<file path="config.mk">
export PLATFORM = ihp-sg13g2
export DESIGN_NAME = f1_window_reader
export DESIGN_NICKNAME = d
export VERILOG_FILES = /design/src/rtl/f1_window_reader_pkg.sv /design/src/rtl/f1_window_reader_skid_fifo.sv /design/src/rtl/f1_window_reader.sv
export SDC_FILE = /design/constraint.sdc
export NUM_CORES = 1
export LEC_CHECK = 0
export BUFFER_PORTS_ARGS = -buffer_cell sg13g2_buf_2
export CORE_AREA = 20 20 183 186
export CTS_CLUSTER_SIZE = 4
export DETAILED_ROUTE_END_ITERATION = 8
export DIE_AREA = 0 0 203 206
export PLACE_DENSITY = 0.65
export SYNTH_ARGS = -nofsm -noshare
export SYNTH_HDL_FRONTEND = slang
export SYNTH_SLANG_ARGS = --single-unit
</file>
<file path="constraint.sdc">
create_clock -name clk -period 2 [get_ports clk]
set_input_delay 0.1 -clock clk [delete_from_list [all_inputs] [get_ports clk]]
set_output_delay 0.1 -clock clk [all_outputs]
set_load 0.01 [all_outputs]
</file>
<file path="src/rtl/f1_window_reader_pkg.sv">
// Shared constants, derived sizes and FSM encoding for the conv1 feature-RAM readers.
package f1_window_reader_pkg;

    localparam int unsigned IMG_W  = 32;
    localparam int unsigned IMG_H  = 32;
    localparam int unsigned K      = 5;
    localparam int unsigned AW     = 10;
    localparam int unsigned DW     = 8;
    localparam int unsigned RD_LAT = 2;
    localparam int unsigned FIFO_D = 4;

    localparam int unsigned OUT_W = IMG_W - K + 1;
    localparam int unsigned OUT_H = IMG_H - K + 1;

    localparam int unsigned OXW = $clog2(OUT_W + 1);
    localparam int unsigned OYW = $clog2(OUT_H + 1);
    localparam int unsigned KW  = $clog2(K);
    localparam int unsigned CW  = $clog2(FIFO_D + 1);

    localparam logic [1:0] StIdle  = 2'd0;
    localparam logic [1:0] StRun   = 2'd1;
    localparam logic [1:0] StDrain = 2'd2;
    localparam logic [1:0] StDone  = 2'd3;

    function automatic logic [CW-1:0] count_ones(input logic [RD_LAT-1:0] v);
        logic [CW-1:0] n;
        n = '0;
        for (int i = 0; i < int'(RD_LAT); i++) begin
            n = n + {{(CW-1){1'b0}}, v[i]};
        end
        return n;
    endfunction

endpackage

</file>
<file path="src/rtl/f1_window_reader_skid_fifo.sv">
// f1_skid_fifo: small synchronous FIFO with occupancy outputs, shared by the layer readers.
module f1_skid_fifo #(
    parameter int unsigned Width = 10,
    parameter int unsigned Depth = 4
) (
    input  logic                       clk_i,
    input  logic                       rst_ni,
    input  logic                       push_i,
    input  logic                       pop_i,
    input  logic [Width-1:0]           wdata_i,
    output logic [Width-1:0]           rdata_o,
    output logic [$clog2(Depth+1)-1:0] count_o,
    output logic                       full_o,
    output logic                       empty_o
);

    localparam int unsigned PW = (Depth > 1) ? $clog2(Depth) : 1;
    localparam int unsigned FW = $clog2(Depth + 1);

    logic [Width-1:0] mem_q [Depth];
    logic [PW-1:0]    wr_ptr_q, wr_ptr_d;
    logic [PW-1:0]    rd_ptr_q, rd_ptr_d;
    logic [FW-1:0]    count_q, count_d;
    logic             wr_en, rd_en;

    assign full_o  = (count_q == FW'(Depth));
    assign empty_o = (count_q == '0);
    assign count_o = count_q;
    assign rdata_o = mem_q[rd_ptr_q];

    // A push into a full FIFO is accepted only when the head leaves in the same cycle.
    assign wr_en = push_i && (!full_o || pop_i);
    assign rd_en = pop_i && !empty_o;

    always_comb begin
        wr_ptr_d = wr_ptr_q;
        rd_ptr_d = rd_ptr_q;
        count_d  = count_q;
        if (wr_en) begin
            wr_ptr_d = (wr_ptr_q == PW'(Depth - 1)) ? '0 : wr_ptr_q + 1'b1;
        end
        if (rd_en) begin
            rd_ptr_d = (rd_ptr_q == PW'(Depth - 1)) ? '0 : rd_ptr_q + 1'b1;
        end
        case ({wr_en, rd_en})
            2'b10:   count_d = count_q + 1'b1;
            2'b01:   count_d = count_q - 1'b1;
            default: count_d = count_q;
        endcase
    end

    always_ff @(posedge clk_i or negedge rst_ni) begin
        if (!rst_ni) begin
            wr_ptr_q <= '0;
            rd_ptr_q <= '0;
            count_q  <= '0;
        end else begin
            wr_ptr_q <= wr_ptr_d;
            rd_ptr_q <= rd_ptr_d;
            count_q  <= count_d;
        end
    end

    always_ff @(posedge clk_i) begin
        if (wr_en) begin
            mem_q[wr_ptr_q] <= wdata_i;
        end
    end

endmodule

</file>
<file path="src/rtl/f1_window_reader.sv">
// Sliding-window read engine for the conv1 feature RAM: issues 5x5/stride-1 window addresses
// under FIFO credit, absorbs the RAM read latency and streams tagged pixels to the MAC datapath.
module f1_window_reader
    import f1_window_reader_pkg::*;
(
    input  logic          clk,
    input  logic          rst_n,
    input  logic          start,
    output logic [AW-1:0] f1_raddr,
    input  logic [DW-1:0] f1_rdata,
    output logic [DW-1:0] pix_data,
    output logic          pix_valid,
    input  logic          pix_ready,
    output logic          pix_first,
    output logic          pix_last,
    output logic          busy,
    output logic          frame_done
);

    logic [1:0]        state_q, state_d;
    logic [KW-1:0]     kx_q, kx_d, ky_q, ky_d;
    logic [OXW-1:0]    ox_q, ox_d;
    logic [OYW-1:0]    oy_q, oy_d;
    logic [AW-1:0]     addr_q, addr_d;
    logic [AW-1:0]     row_q, row_d;
    logic [AW-1:0]     win_q, win_d;
    logic [AW-1:0]     raddr_q, raddr_d;
    logic [RD_LAT-1:0] vpipe_q, vpipe_d;
    logic [RD_LAT-1:0] fpipe_q, fpipe_d;
    logic [RD_LAT-1:0] lpipe_q, lpipe_d;

    logic [DW+1:0]     fifo_rdata;
    logic [CW-1:0]     fifo_count;
    logic              fifo_full, fifo_empty;
    logic              pop, push, issue, at_end, drained;
    logic [CW-1:0]     inflight;
    logic [CW:0]       occ;

    assign pop      = pix_valid && pix_ready;
    assign push     = vpipe_q[RD_LAT-1];
    assign inflight = count_ones(vpipe_q);

    // Occupancy counts reads still in the RAM pipe, so the FIFO can absorb every one of them.
    assign occ   = {1'b0, fifo_count} + {1'b0, inflight} - {{CW{1'b0}}, pop};
    assign issue = (state_q == StRun) && (occ < (CW+1)'(FIFO_D)) && !(fifo_full && !pop);

    assign at_end = (oy_q == OYW'(OUT_H - 1)) && (ox_q == OXW'(OUT_W - 1)) &&
                    (ky_q == KW'(K - 1)) && (kx_q == KW'(K - 1));

    assign drained = (vpipe_q == '0) &&
                     (fifo_empty || ((fifo_count == CW'(1)) && pop));

    assign f1_raddr = issue ? addr_q : raddr_q;
    assign raddr_d  = f1_raddr;

    always_comb begin
        kx_d   = kx_q;
        ky_d   = ky_q;
        ox_d   = ox_q;
        oy_d   = oy_q;
        addr_d = addr_q;
        row_d  = row_q;
        win_d  = win_q;
        if ((state_q == StIdle) && start) begin
            kx_d   = '0;
            ky_d   = '0;
            ox_d   = '0;
            oy_d   = '0;
            addr_d = '0;
            row_d  = '0;
            win_d  = '0;
        end else if (issue) begin
            if (kx_q != KW'(K - 1)) begin
                kx_d   = kx_q + 1'b1;
                addr_d = addr_q + 1'b1;
            end else begin
                kx_d = '0;
                if (ky_q != KW'(K - 1)) begin
                    ky_d   = ky_q + 1'b1;
                    row_d  = row_q + AW'(IMG_W);
                    addr_d = row_q + AW'(IMG_W);
                end else begin
                    ky_d = '0;
                    if (ox_q != OXW'(OUT_W - 1)) begin
                        ox_d  = ox_q + 1'b1;
                        win_d = win_q + 1'b1;
                    end else begin
                        // End of an output row: jump from (oy, OUT_W-1) to (oy+1, 0).
                        ox_d  = '0;
                        oy_d  = oy_q + 1'b1;
                        win_d = win_q + AW'(K);
                    end
                    row_d  = win_d;
                    addr_d = win_d;
                end
            end
        end
    end

    always_comb begin
        vpipe_d = {vpipe_q[RD_LAT-2:0], issue};
        fpipe_d = {fpipe_q[RD_LAT-2:0], (kx_q == '0) && (ky_q == '0)};
        lpipe_d = {lpipe_q[RD_LAT-2:0], (kx_q == KW'(K - 1)) && (ky_q == KW'(K - 1))};
    end

    always_comb begin
        state_d = state_q;
        case (state_q)
            StIdle:  if (start) state_d = StRun;
            StRun:   if (issue && at_end) state_d = StDrain;
            StDrain: if (drained) state_d = StDone;
            StDone:  state_d = StIdle;
            default: state_d = StIdle;
        endcase
    end

    always_ff @(posedge clk or negedge rst_n) begin
        if (!rst_n) begin
            state_q <= StIdle;
            kx_q    <= '0;
            ky_q    <= '0;
            ox_q    <= '0;
            oy_q    <= '0;
            addr_q  <= '0;
            row_q   <= '0;
            win_q   <= '0;
            raddr_q <= '0;
            vpipe_q <= '0;
            fpipe_q <= '0;
            lpipe_q <= '0;
        end else begin
            state_q <= state_d;
            kx_q    <= kx_d;
            ky_q    <= ky_d;
            ox_q    <= ox_d;
            oy_q    <= oy_d;
            addr_q  <= addr_d;
            row_q   <= row_d;
            win_q   <= win_d;
            raddr_q <= raddr_d;
            vpipe_q <= vpipe_d;
            fpipe_q <= fpipe_d;
            lpipe_q <= lpipe_d;
        end
    end

    f1_skid_fifo #(
        .Width(DW + 2),
        .Depth(FIFO_D)
    ) u_fifo (
        .clk_i  (clk),
        .rst_ni (rst_n),
        .push_i (push),
        .pop_i  (pop),
        .wdata_i({fpipe_q[RD_LAT-1], lpipe_q[RD_LAT-1], f1_rdata}),
        .rdata_o(fifo_rdata),
        .count_o(fifo_count),
        .full_o (fifo_full),
        .empty_o(fifo_empty)
    );

    assign pix_valid  = !fifo_empty;
    assign pix_data   = pix_valid ? fifo_rdata[DW-1:0] : '0;
    assign pix_first  = pix_valid && fifo_rdata[DW+1];
    assign pix_last   = pix_valid && fifo_rdata[DW];
    assign busy       = (state_q == StRun) || (state_q == StDrain);
    assign frame_done = (state_q == StDone);

endmodule

</file>
Yosys cells after proc, flatten, opt, wreduce, memory -nomap -nowiden
Memories as Yosys holds them, arrays and structs flattened.
Index checks and enable logic that the tools add are counted.

operators by class
  reduce and logical (&&, ||, !) cells = 35
  magnitude comparators = 1
  add/sub/neg operators = 15
  equal/unequal tests = 22
  mux-type cells = 40

operators by type and width
  kind                                                             count
  10-bit 2-to-1 mux                                                13
  5-bit 2-to-1 mux                                                 10
  3-bit 2-to-1 mux                                                 7
  10-bit by 1-bit adder with 10-bit output, second input constant  2
  1-bit logical AND                                                17
  2-bit != test, second input constant                             6
  10-bit by 3-bit adder with 10-bit output, second input constant  1
  10-bit by 6-bit adder with 10-bit output, second input constant  1
  5-bit by 1-bit adder with 5-bit output, second input constant    2
  2-bit == test, second input constant                             5
  5-bit == test, second input constant                             2
  2-bit 2-to-1 mux                                                 5
  3-bit by 1-bit adder with 3-bit output, second input constant    3
  3-bit == test, second input constant                             3
  3-bit logical NOT                                                3
  8-bit 2-to-1 mux                                                 1
  2-bit case mux with 4 select lines                               1
  3-bit != test, second input constant                             2
  3-bit case mux with 2 select lines                               1
  3-bit AND reduction                                              2
  5-bit != test, second input constant                             1
  2-bit by 1-bit adder with 2-bit output, second input constant    2
  3-bit by 2-bit adder with 4-bit output                           1
  2-bit by 1-bit == test with 1-bit output, second input constant  2
  12 further kinds                                                 20

word-level totals
  bits in writable memories = 40
  memories = 1
  input port bits = 12
  flip-flop bits (word level) = 71

memories
  memory        depth  width  rd ports  clocked after Yosys merged registers in  wr ports  line                              text
  u_fifo.mem_q  4      10     1         0                                        1         f1_window_reader_skid_fifo.sv:20  logic [Width-1:0] mem_q [Depth];

Logic depth before layout (Yosys ltp)
Gate-level depths: netlist of the first run.

  depth in word-level cells = 10
  depth in mapped cells = 10

Modules after synthesis
Synthesis of the first run repeated with hierarchy kept, for this count alone.

unflattened totals
  cells, all modules = 579
  area, all modules = 10623.2 µm²

by module, submodules not included
  module            sequential area each (µm²)  area each (µm²)  cells each  instances
  f1_window_reader  3135.3                      6680.5           433         1
  f1_skid_fifo      2302.5                      3942.7           146         1

Worst setup path after synthesis of the first run
Ideal clock, no wire load.

  path kind = register to register
  start = register kx_q[0]
  end = register oy_q[4]
  slack = 595 ps
  arrival time = 1278 ps
  stages on the path, launching flop included = 9
  setup time = 127 ps
  buffers on the path = 2
  data required time = 1873 ps
  cell sequence = dfrbpq_1 > buf_8 > or2_1 > buf_4 > nor4_2 > and4_1 > nand4_1 > or4_1 > o21ai_1

on the way
  word-level cells in the longest chain between the ends = 3

ends and longest elaborated chain
  item                           line                     text
  start, declared                f1_window_reader.sv:21   logic [KW-1:0] kx_q, kx_d, ky_q, ky_d;
  start signal, assigned         f1_window_reader.sv:133  kx_q <= kx_d;
  3-bit != test                  f1_window_reader.sv:73   if (kx_q != KW'(K - 1)) begin
  2-bit != test (no line)        n/a
  4-bit AND reduction (no line)  n/a
  end signal, assigned           f1_window_reader.sv:136  oy_q <= oy_d;
  end, declared                  f1_window_reader.sv:23   logic [OYW-1:0] oy_q, oy_d;

Every way passes these cells.
A chain may end at the register's enable or synchronous reset.

Worst setup path after layout of the first run
  start = register vpipe_q[1]
  end = output port f1_raddr[2]

on the way
  word-level cells in the longest chain between the ends = 7

ends and longest elaborated chain
  item                                           line                        text
  start, declared                                f1_window_reader.sv:28      logic [RD_LAT-1:0] vpipe_q, vpipe_d;
  start signal, assigned                         f1_window_reader.sv:141     vpipe_q <= vpipe_d;
  1-bit by 1-bit adder with 2-bit output         f1_window_reader_pkg.sv:29  n = n + {{(CW-1){1'b0}}, v[i]};
  3-bit by 2-bit adder with 4-bit output         f1_window_reader.sv:44      assign occ = {1'b0, fifo_count} + {1'b0, inflight} - {{CW{1'b0}}, pop};
  4-bit by 1-bit subtractor with 4-bit output    f1_window_reader.sv:44
  4-bit by 3-bit < comparator with 1-bit output  f1_window_reader.sv:45      assign issue = (state_q == StRun) && (occ < (CW+1)'(FIFO_D)) && !(fifo_full && !pop);
  1-bit logical AND (2 in a row)                 f1_window_reader.sv:45
  10-bit 2-to-1 mux                              f1_window_reader.sv:53      assign f1_raddr = issue ? addr_q : raddr_q;
  end, declared                                  f1_window_reader.sv:9       output logic [AW-1:0] f1_raddr,

Every way passes these cells.

==> results of run 1 <==
[cell families after synthesis]
logic type      Yosys count
mux                      63
buf+inv                  72
flops                   111
simple gates            191
other cells               1
xor+xnor                 21
compound gates          102
[what timing repair did]
action	CTS	global route
hold buffers	6	2
hold endpoints to repair	13	6
resized for setup	0	4
endpoints found under the setup margin	0	4
[flip-flops by register name (all words and copies together) (netlist names)]
register / flops
u_fifo.mem_q: 40
addr_q: 10
raddr_q: 10
row_q: 10
win_q: 10
ox_q: 5
oy_q: 5
kx_q: 3
ky_q: 3
u_fifo.count_o: 3
fpipe_q: 2
lpipe_q: 2
state_q: 2
u_fifo.rd_ptr_q: 2
u_fifo.wr_ptr_q: 2
vpipe_q: 2
[placed cells by master (no fill, tap or decap), drive strengths merged, types with 21 or more instances in the layout]
| master | Yosys | final |
|---|---|---|
| dfrbpq | 111 | 111 |
| buf | 46 | 98 |
| mux2 | 53 | 53 |
| o21ai | 46 | 46 |
| tiehi | 1 | 40 |
| nand2 | 39 | 39 |
| nor2 | 32 | 32 |
| a21oi | 30 | 30 |
| nand3 | 28 | 28 |
| inv | 26 | 27 |
| and2 | 21 | 21 |
[cell type report]
cell class,count,area share [%]
clock buffers,17,6.33
clock inverters,1,0.0460
inverters,26,1.21
multi-input cells,377,37.3
flip-flops and latches,111,45.9
tie cells,40,2.45
repair buffers,89,6.73
[per-layer routing]
| metal | track usage [%] | up-vias | share of wire [%] |
|---|---|---|---|
| Metal5 | 0 | - | 0 |
| Metal3 | 8.99 | 76 | 43 |
| Metal1 | - | 2228 | - |
| Metal4 | 0 | 0 | 2.3 |
| Metal2 | 14.5 | 1969 | 55 |
[stage by stage]
step / util (%) / power (mW) / hold WS (ns)
detailed placement: 41.4 / 7.54 / 0.190
CTS: 44.6 / 9.38 / 0.000830
global route: 44.8 / 9.81 / 0.00946
finish: 44.8 / 9.31 / 0.0273
global placement: 41.4 / 7.46 / 0.185
floorplan: - / 6.72 / 0.182
[power by group through the flow]
stage	clock network, mW	registers (mW)	logic (mW)
6_report	1.81	4.70	2.80
3_5_place_dp	0	4.73	2.81
2_1_floorplan	0	4.53	2.19
4_1_cts	1.84	4.71	2.83
5_1_grt	1.92	4.79	3.10
3_3_place_gp	0	4.70	2.76
[Yosys cell counts, drive strengths merged (2+ instances only)]
| master | number | area, sq um |
|---|---|---|
| a21o | 7 | 88.9 |
| a21oi | 30 | 272 |
| a221oi | 11 | 160 |
| a22oi | 8 | 86.8 |
| and2 | 21 | 191 |
| and3 | 2 | 25.4 |
| and4 | 6 | 87.1 |
| buf | 46 | 376 |
| dfrbpq | 111 | 5440 |
| inv | 26 | 143 |
| mux2 | 53 | 962 |
| mux4 | 10 | 381 |
| nand2 | 39 | 283 |
| nand2b | 5 | 45.4 |
| nand3 | 28 | 254 |
| nand3b | 4 | 50.8 |
| nand4 | 12 | 131 |
| nor2 | 32 | 232 |
| nor2b | 11 | 99.8 |
| nor3 | 14 | 127 |
| nor4 | 3 | 54.4 |
| o21ai | 46 | 417 |
| or2 | 8 | 72.6 |
| or3 | 3 | 38.1 |
| or4 | 3 | 43.5 |
| xnor2 | 15 | 218 |
| xor2 | 6 | 87.1 |
[worst min path at each step]
stage / endpoint
global placement: fpipe_q[1]
floorplan: row_q[3]
finish: u_fifo.mem_q[3][5]
global route: u_fifo.mem_q[3][5]
CTS: u_fifo.mem_q[3][7]
detailed placement: lpipe_q[1]
==> reports/summary.txt, run 1 <==
status = finished with violations
failing checks = max-fanout violations
max-fanout violation count = 1
Residual DRC = 0
dpl cell area = 10,900 sq um
largest family of logic cells by synthesized area = simple AND/OR/NAND/NOR gates
# fillers = 1,535
CP bufs+invs = 3
Worst Setup SP = vpipe_q[1]
post-synthesis xor/xnor area fraction = 2.94%
Post-Syn Instances = 561
post-synthesis mux area share = 12.9%
iteration count of the initial detailed-routing pass = 4
initial antenna violation count = 0
Wirelength per Cell = 26.0 um
final setup vio count = 0
Switching Fraction = 25.7%
PortBufs = 34
HP Class = input port to flip-flop
fmax = 0.552 GHz
Core ar. = 26,400 sq um
Crit path max-delay family = buffers and inverters
Final Cell Area = 11,800 sq um
VDD IR-drop max = 7.85 mV
TritonCTS clock tree = done
crit start category = flip-flop
wl on Metal2 = 9400 um
skew final = 0.00841 ns
nets@finish = 674
CP endpoint = f1_raddr[2]
Main synth FF type = dfrbpq_1
fraction of layout cells with a size suffix above 1 = 9.38%
hold path startpoint = f1_rdata[5]
Max Root-Sink Buffers = 2
leakage = 986 nW
via count = 4,273
Clock power frac = 19.4%
Layout Cells excl Fill = 661
CP required = 1.90 ns
CP Depth = 9
synthesized area = 10,400 sq um
CTS buffer count = 17
Period minus WS final = 1.81 ns
complex-gate fraction of the synthesized area = 9.88%
post-DP HPWL = 13,400 um
die area = 41,800 sq um
CTS clk-pin slew, worst paths = 0.03 ns
worst hold path depth = 2
Crit-path slowest cell = dfrbpq_1
FP Rows = 43
WS Path Type = flip-flop to output port
first-pass GRT wire length = 28,300 um
starting density of the core = 39.2%
I/O pin total = 35
worst r2r path cells = 7
GP Congestion = 0.476
Register Area = 5440 sq um
Setup Fix Bufs, Post-CTS = 0
sw power = 2.39 mW
max-cap violations = 0
crit-path cells = nor2b_2 -> o21ai_1 -> a21o_1 -> nand2_1 -> buf_1 -> buf_2 -> nand2_1 -> o21ai_1 -> buf_2
Synth cell types = 33
crit path DAT = 1.71 ns
final hold violation count = 0
vias per cell = 6.46
power density cells = 787 nW/um^2
sequential fraction of the synthesis area = 52.4%
final wirelength = 17,200 um
Ys Warns = 1
Comb pwr share = 30.1%
max_slew headroom = 84.7%
Worst R2R End = ox_q[3]
dpl ws = 0.355 ns
pin count of the biggest net entering global routing = 17
die width = 203 um
Routed Antenna Nets = 0
simple logic cell fraction of the synthesized area = 16.7%
Tcrit/Tclk final = 90.6%
reg-to-reg startpoint = vpipe_q[1]
vias in the first global route = 4,436
setup slack after layout = 0.188 ns
WL Metal4 = 388 um
CTS Sinks = 111
worst-skew pair later-pin latency = 0.30 ns
Metal3 wire length = 7400 um
Max stage delay on crit path = 0.26 ns
setup tns final = 0 ns
Pint = 6.92 mW
Syn-to-layout area delta = 14.1%
Max FO, Critical Path = 8
Multi-input gate area = 4410 sq um
# Taps = 0
Slew @ Worst Pin = 0.384 ns
gr usage total = 5.70%
FF+latch count, synth = 111
Final Slew Violations = 0
grt total ovfl = 0
placed cells = 635
root buffer cell = buf_8
CTS H-tree lvls = 4
unrepaired setup endpoints after global routing = false
CP endpoint kind = output port
slack of the worst reg-to-reg path = 0.35 ns
Die Ht = 206 um
syn avg cell area = 18.5 sq um
Inserted Diodes = 0
First DRT Iteration DRCs = 218
register share of total power = 50.5%
No activity file was read; power rests on OpenSTA's default activity.
==> run 2, diff against run 1 <==
CORE_AREA = 18 18 181 184   (was 20 20 183 186)
DIE_AREA = 0 0 199 202   (was 0 0 203 206)
==> run 2 against run 1 <==
The run still ends with max-fanout violations unresolved. Combinational power barely moved. Sequential power barely moved. Setup slack got worse by 0.012 ns. Core utilization fell by 0.10 points. Hold slack got worse by 0.011 ns. Die area fell by 3.9%. Clock power barely moved. Non-clock buffer count fell by 2. Wire length rose by 0.87%. Clock skew fell by 0.0011 ns. Largest power group unchanged.
==> reports/summary.txt, run 2 (same netlist as run 1, synthesis figures left out) <==
Metal3 wire length = 7520 um (+1.6%)
Die Ht = 202 um (-1.9%)
TritonCTS clock tree = done
Final Slew Violations = 0 (unchanged)
crit-path cells = nor2_1 -> nand3_1 -> a21oi_2 -> nand2_1 -> buf_1 -> buf_2 -> o21ai_1 -> buf_2
nets@finish = 672 (-0.30%)
Final Cell Area = 11,800 sq um (-0.23%)
max-cap violations = 0 (unchanged)
GP Congestion = 0.454 (-4.8%)
WL Metal4 = 610 um (+57%)
pin count of the biggest net entering global routing = 17 (unchanged)
final hold violation count = 0 (unchanged)
most frequent cells in the layout = dfrbpq_1, mux2_1, o21ai_1
CTS Sinks = 111 (unchanged)
Wirelength per Cell = 26.3 um (+1.2%)
post-DP HPWL = 13,200 um (-1.1%)
Syn-to-layout area delta = 13.9%
fmax = 0.548 GHz (-0.65%)
most numerous cell on the critical path = buf_2
max-fanout violation count = 1 (unchanged)
PortBufs = 34 (unchanged)
first-pass GRT wire length = 28,100 um (-0.69%)
dpl cell area = 10,900 sq um (about the same)
vias per cell = 6.58 (+1.8%)
I/O pin total = 35 (unchanged)
HP Class = input port to flip-flop
Metal3 usage = 9.23% (+0.24 points)
Inserted Diodes = 0 (unchanged)
wl on Metal2 = 9220 um (-2.0%)
WS Path Type = flip-flop to output port
Routed Antenna Nets = 0 (unchanged)
sw power = 2.40 mW (+0.60%)
Period minus WS final = 1.82 ns (+0.0118 ns)
GR Util Metal2 = 15.0% (+0.53 points)
grt Metal4 use = 0% (unchanged)
Max FO, Critical Path = 8 (unchanged)
vias in the first global route = 4,399 (-0.83%)
final wirelength = 17,300 um (+0.87%)
Comb pwr share = 30.2% (about the same)
Crit-path slowest cell = dfrbpq_1
Residual DRC = 0 (unchanged)
via count = 4,335 (+1.5%)
initial antenna violation count = 0 (unchanged)
Layout Cells excl Fill = 659 (-0.30%)
fraction of layout cells with a size suffix above 1 = 9.41% (+0.028 points)
crit start category = flip-flop
max_slew headroom = 83.1% (-1.6 points)
failing checks = max-fanout violations
commonest non-fill, non-tap cell in the layout = dfrbpq_1
Tcrit/Tclk final = 91.2% (+0.59 points)
Max stage delay on crit path = 0.24 ns (-0.02 ns)
setup slack after layout = 0.176 ns (-0.0118 ns)
placed cells = 634 (-0.16%)
final setup vio count = 0 (unchanged)
# Taps = 0 (unchanged)
worst-skew pair later-pin latency = 0.30 ns (about the same)
die width = 199 um (-2.0%)
die area = 40,200 sq um (-3.9%)
Top Usage Layer GRT = Metal2
crit path DAT = 1.72 ns (about the same)
Slew @ Worst Pin = 0.424 ns (+0.0397 ns)
starting density of the core = 39.2% (unchanged)
Max Root-Sink Buffers = 2 (unchanged)
CTS clk-pin slew, worst paths = 0.03 ns (about the same)
CP required = 1.90 ns (about the same)
First DRT Iteration DRCs = 170 (-22%)
skew final = 0.00732 ns (-0.00109 ns)
power density cells = 790 nW/um^2 (+0.42%)
grt total ovfl = 0 (unchanged)
Pint = 6.93 mW (about the same)
FP Rows = 43 (unchanged)
dpl ws = 0.298 ns (-0.0571 ns)
root buffer cell = buf_8
Switching Fraction = 25.8% (+0.10 points)
CTS buffer count = 17 (unchanged)
iteration count of the initial detailed-routing pass = 4 (unchanged)
CTS H-tree lvls = 4 (unchanged)
VDD IR-drop max = 8.18 mV (+4.3%)
Clock power frac = 19.4% (about the same)
leakage = 985 nW (about the same)
Core ar. = 26,400 sq um (unchanged)
status = finished with violations
gr usage total = 5.92% (+0.22 points)
CP endpoint kind = output port
register share of total power = 50.4% (about the same)
Largest Register = u_fifo.mem_q
Largest register FFs = 40 (unchanged)
-- run 2: cell type report --
| class | instances | area, sq um |
|---|---|---|
| Multi-Input combinational cell | 377 | 4420 |
| Tie cell | 40 | 290 |
| Timing Repair Buffer | 87 | 767 |
| Fill cell | 1537 | 14600 |
| Inverter | 26 | 143 |
| Clock inverter | 1 | 5.44 |
| Clock buffer | 17 | 749 |
| Sequential cell | 111 | 5440 |
-- run 2: worst paths after layout --
check	start	endpoint	slack, ns	cells past startpoint
setup / recovery	u_fifo.count_o[1]	f1_raddr[8]	0.18	8
hold / removal	f1_rdata[1]	u_fifo.mem_q[2][1]	0.02	2
setup reg to reg	u_fifo.count_o[1]	win_q[5]	0.35	7
hold reg to reg	lpipe_q[0]	lpipe_q[1]	0.19	0
max in group asynchronous	rst_n	addr_q[9]	1.30	4
min in group asynchronous	rst_n	win_q[7]	0.03	1
-- run 2: worst max-delay path: cells and delay by family (launching register included) --
| family | cells | cell delay [ns] |
|---|---|---|
| and+or+nand+nor | 3 | 0.42 |
| buffers and inverters | 3 | 0.41 |
| AOI/OAI and AO/OA | 2 | 0.34 |
| DFF | 1 | 0.24 |
-- run 2: per-layer routing --
metal   part of all wire, %  vias to the layer above
Metal4                  3.5                        0
Metal5                    0                        -
Metal3                   43                       87
Metal1                    -                     2220
Metal2                   53                     2028
-- run 2: power groups by stage --
| stage | logic, mW | registers [mW] | clock network [mW] |
|---|---|---|---|
| final | 2.82 | 4.71 | 1.81 |
| after global placement | 2.76 | 4.70 | 0 |
| after global routing | 3.09 | 4.79 | 1.93 |
| after detailed placement | 2.81 | 4.74 | 0 |
| after floorplan | 2.19 | 4.53 | 0 |
| after CTS | 2.83 | 4.71 | 1.85 |
-- run 2: stage by stage --
stage | power [mW] | util, % | TNS [ns] | hold slack [ns]
after floorplan | 6.72 | - | 0 | 0.182
after global placement | 7.46 | 41.3 | 0 | 0.186
after detailed placement | 7.55 | 41.3 | 0 | 0.186
after CTS | 9.39 | 44.4 | 0 | 0.0000353
after global routing | 9.82 | 44.7 | -0.00269 | 0.00446
final | 9.33 | 44.7 | 0 | 0.0159
-- run 2: what timing repair did --
item | CTS | global route
endpoints found under the hold margin | 4 | 11
gates resized for setup | 0 | 3
setup endpoints to repair | 0 | 8
hold buffers | 4 | 3
setup buffers | 0 | 0
==> run 3, diff against run 2 <==
CORE_AREA = 18 18 223 226   (was 18 18 181 184)
DIE_AREA = 0 0 241 244   (was 0 0 199 202)
PLACE_DENSITY = 0.48   (was 0.65)
SETUP_SLACK_MARGIN = 0.3   (was unset)
clock period = 2.1 ns   (was 2 ns; I/O delays follow)
==> run 3 against run 2 <==
The run still ends with max-fanout violations unresolved. Register-to-register slack gained 0.13 ns. Setup slack gained 0.26 ns. Non-clock buffer count grew 14. Hold slack gained 0.0086 ns. Critical path depth grew 2. Total power shrank 3.7%. Final area grew 0.95%. Largest power group unchanged. Sequential cell count is the same.
==> reports/summary.txt, run 3 (same netlist as run 1, synthesis figures left out) <==
FP Rows = 54 (+26%)
CP endpoint kind = output port
fraction of layout cells with a size suffix above 1 = 9.81% (+0.40 points)
die area = 58,800 sq um (+46%)
Max FO, Critical Path = 8 (unchanged)
pin count of the biggest net entering global routing = 17 (unchanged)
initial antenna violation count = 0 (unchanged)
PortBufs = 34 (unchanged)
power density cells = 754 nW/um^2 (-4.6%)
Fin Hold WS = 0.0245 ns (+0.00858 ns)
leakage = 1920 nW (+95%)
max-fanout violation count = 1 (unchanged)
Inserted Diodes = 0 (unchanged)
via count = 4,238 (-2.2%)
placed cells = 642 (+1.3%)
Tcrit/Tclk final = 79.5%
setup tns final = 0 ns (unchanged)
Comb pwr share = 30.6% (+0.4 points)
CTS buffer count = 17 (unchanged)
final hold violation count = 0 (unchanged)
dpl ws = 0.342 ns (+0.0437 ns)
I/O pin total = 35 (unchanged)
vias in the first global route = 4,602 (+4.6%)
gr usage total = 4.42% (-1.5 points)
skew final = 0.00662 ns (-0.000700 ns)
final wirelength = 18,800 um (+8.4%)
Final Cell Area = 11,900 sq um (+0.95%)
most frequent cells in the layout = dfrbpq_1, buf_1, mux2_1
die width = 241 um (+21%)
Syn-to-layout area delta = 15.0%
register share of total power = 50.0% (-0.4 points)
fmax = 0.599 GHz
commonest non-fill, non-tap cell in the layout = dfrbpq_1
status = finished with violations
CTS Sinks = 111 (unchanged)
post-DP HPWL = 14,100 um (+6.6%)
Pint = 6.65 mW (-4.0%)
CP required = 2.00 ns (+0.10 ns)
root buffer cell = buf_8
Wirelength per Cell = 27.9 um (+6.1%)
grt total ovfl = 0 (unchanged)
Core ar. = 41,700 sq um (+58%)
dpl cell area = 11,000 sq um (+0.48%)
VDD IR-drop max = 14.3 mV (+74%)
Layout Cells excl Fill = 673 (+2.1%)
nets@finish = 686 (+2.1%)
final setup vio count = 0 (unchanged)
setup slack after layout = 0.431 ns (+0.255 ns)
Power, Total = 8.98 mW (-3.7%)
Final Slew Violations = 0 (unchanged)
# Taps = 0 (unchanged)
Max Root-Sink Buffers = 2 (unchanged)
Period minus WS final = 1.67 ns
sw power = 2.33 mW (-2.9%)
starting density of the core = 24.8% (-14 points)
Clock power frac = 19.4% (about the same)
worst-skew pair later-pin latency = 0.30 ns (about the same)
vias per cell = 6.30 (-4.3%)
# fillers = 2,800 (+82%)
Largest Register = u_fifo.mem_q
first-pass GRT wire length = 29,900 um (+6.5%)
Routed Antenna Nets = 0 (unchanged)
iteration count of the initial detailed-routing pass = 4 (unchanged)
max-cap violations = 0 (unchanged)
final core occ = 28.6% (-16 points)
crit path DAT = 1.56 ns (-0.16 ns)
Switching Fraction = 26.0% (+0.22 points)
Slew @ Worst Pin = 0.400 ns (-0.0241 ns)
TritonCTS clock tree = done
CTS H-tree lvls = 4 (unchanged)
Die Ht = 244 um (+21%)
First DRT Iteration DRCs = 192 (+13%)
crit start category = flip-flop
Residual DRC = 0 (unchanged)
WS Path Type = flip-flop to output port
HP Class = input port to flip-flop
CTS clk-pin slew, worst paths = 0.03 ns (about the same)
max_slew headroom = 84.1% (+0.96 points)
unrepaired setup endpoints after global routing = true
Largest register FFs = 40 (unchanged)
GP Congestion = 0.440 (-2.9%)
failing checks = max-fanout violations
## run 3: changes by cell type in the layout (fill, tap and decap cells not counted), sizes merged
cell         previous run  this run
dlygate4sd3             7         6
buf                    97       112
## run 3: power groups by stage
stage,registers [mW],clock network (mW),logic [mW]
after floorplan,4.31,0,2.09
after global placement,4.51,0,2.71
after detailed placement,4.52,0,2.71
after CTS,4.49,1.79,2.75
after global routing,4.58,1.87,3.05
final,4.49,1.74,2.75
## run 3: final cells by class
cell class                 instances  area (sq um)  area share, %
clock inverter                     1          5.44         0.0457
multi-input combinational        377          4420           37.1
inverter                          26           143           1.20
sequential                       111          5440           45.6
clock buffer                      17           749           6.29
timing repair buffer             101           873           7.32
tie                               40           290           2.43
## run 3: what timing repair did
action                                 CTS  global route
endpoints found under the hold margin   14             0
pin swaps                                1             3
setup endpoints to repair               10            16
setup buffers                            1             6
gates resized for setup                  5             7
hold buffers                             6             0
## run 3: worst paths after layout
kind	startpoint	end	slack, ns	cells after the start
min in group asynchronous	rst_n	win_q[5]	0.03	1
hold / removal	f1_rdata[7]	u_fifo.mem_q[0][7]	0.02	2
setup reg to reg	u_fifo.count_o[0]	win_q[4]	0.48	11
max in group asynchronous	rst_n	oy_q[1]	1.50	3
hold reg to reg	lpipe_q[0]	lpipe_q[1]	0.19	0
setup / recovery	vpipe_q[1]	f1_raddr[2]	0.43	10
## run 3: layer usage
metal / track usage [%] / routed length, um / part of all wire [%]
Metal5: 0 / 0 / 0
Metal3: 7.54 / 9010 / 48
Metal2: 10.4 / 9690 / 52
Metal4: 0 / 105 / 0.56
## run 3: critical path, cell delays in order (launching register included)
cell and delay (ns):
dfrbpq_2 0.22, nor2b_2 0.16, o21ai_1 0.10, a21o_1 0.14, nand2_1 0.06, buf_2 0.11, buf_4 0.12, buf_2 0.12
nand2_1 0.06, o21ai_1 0.05, buf_2 0.11
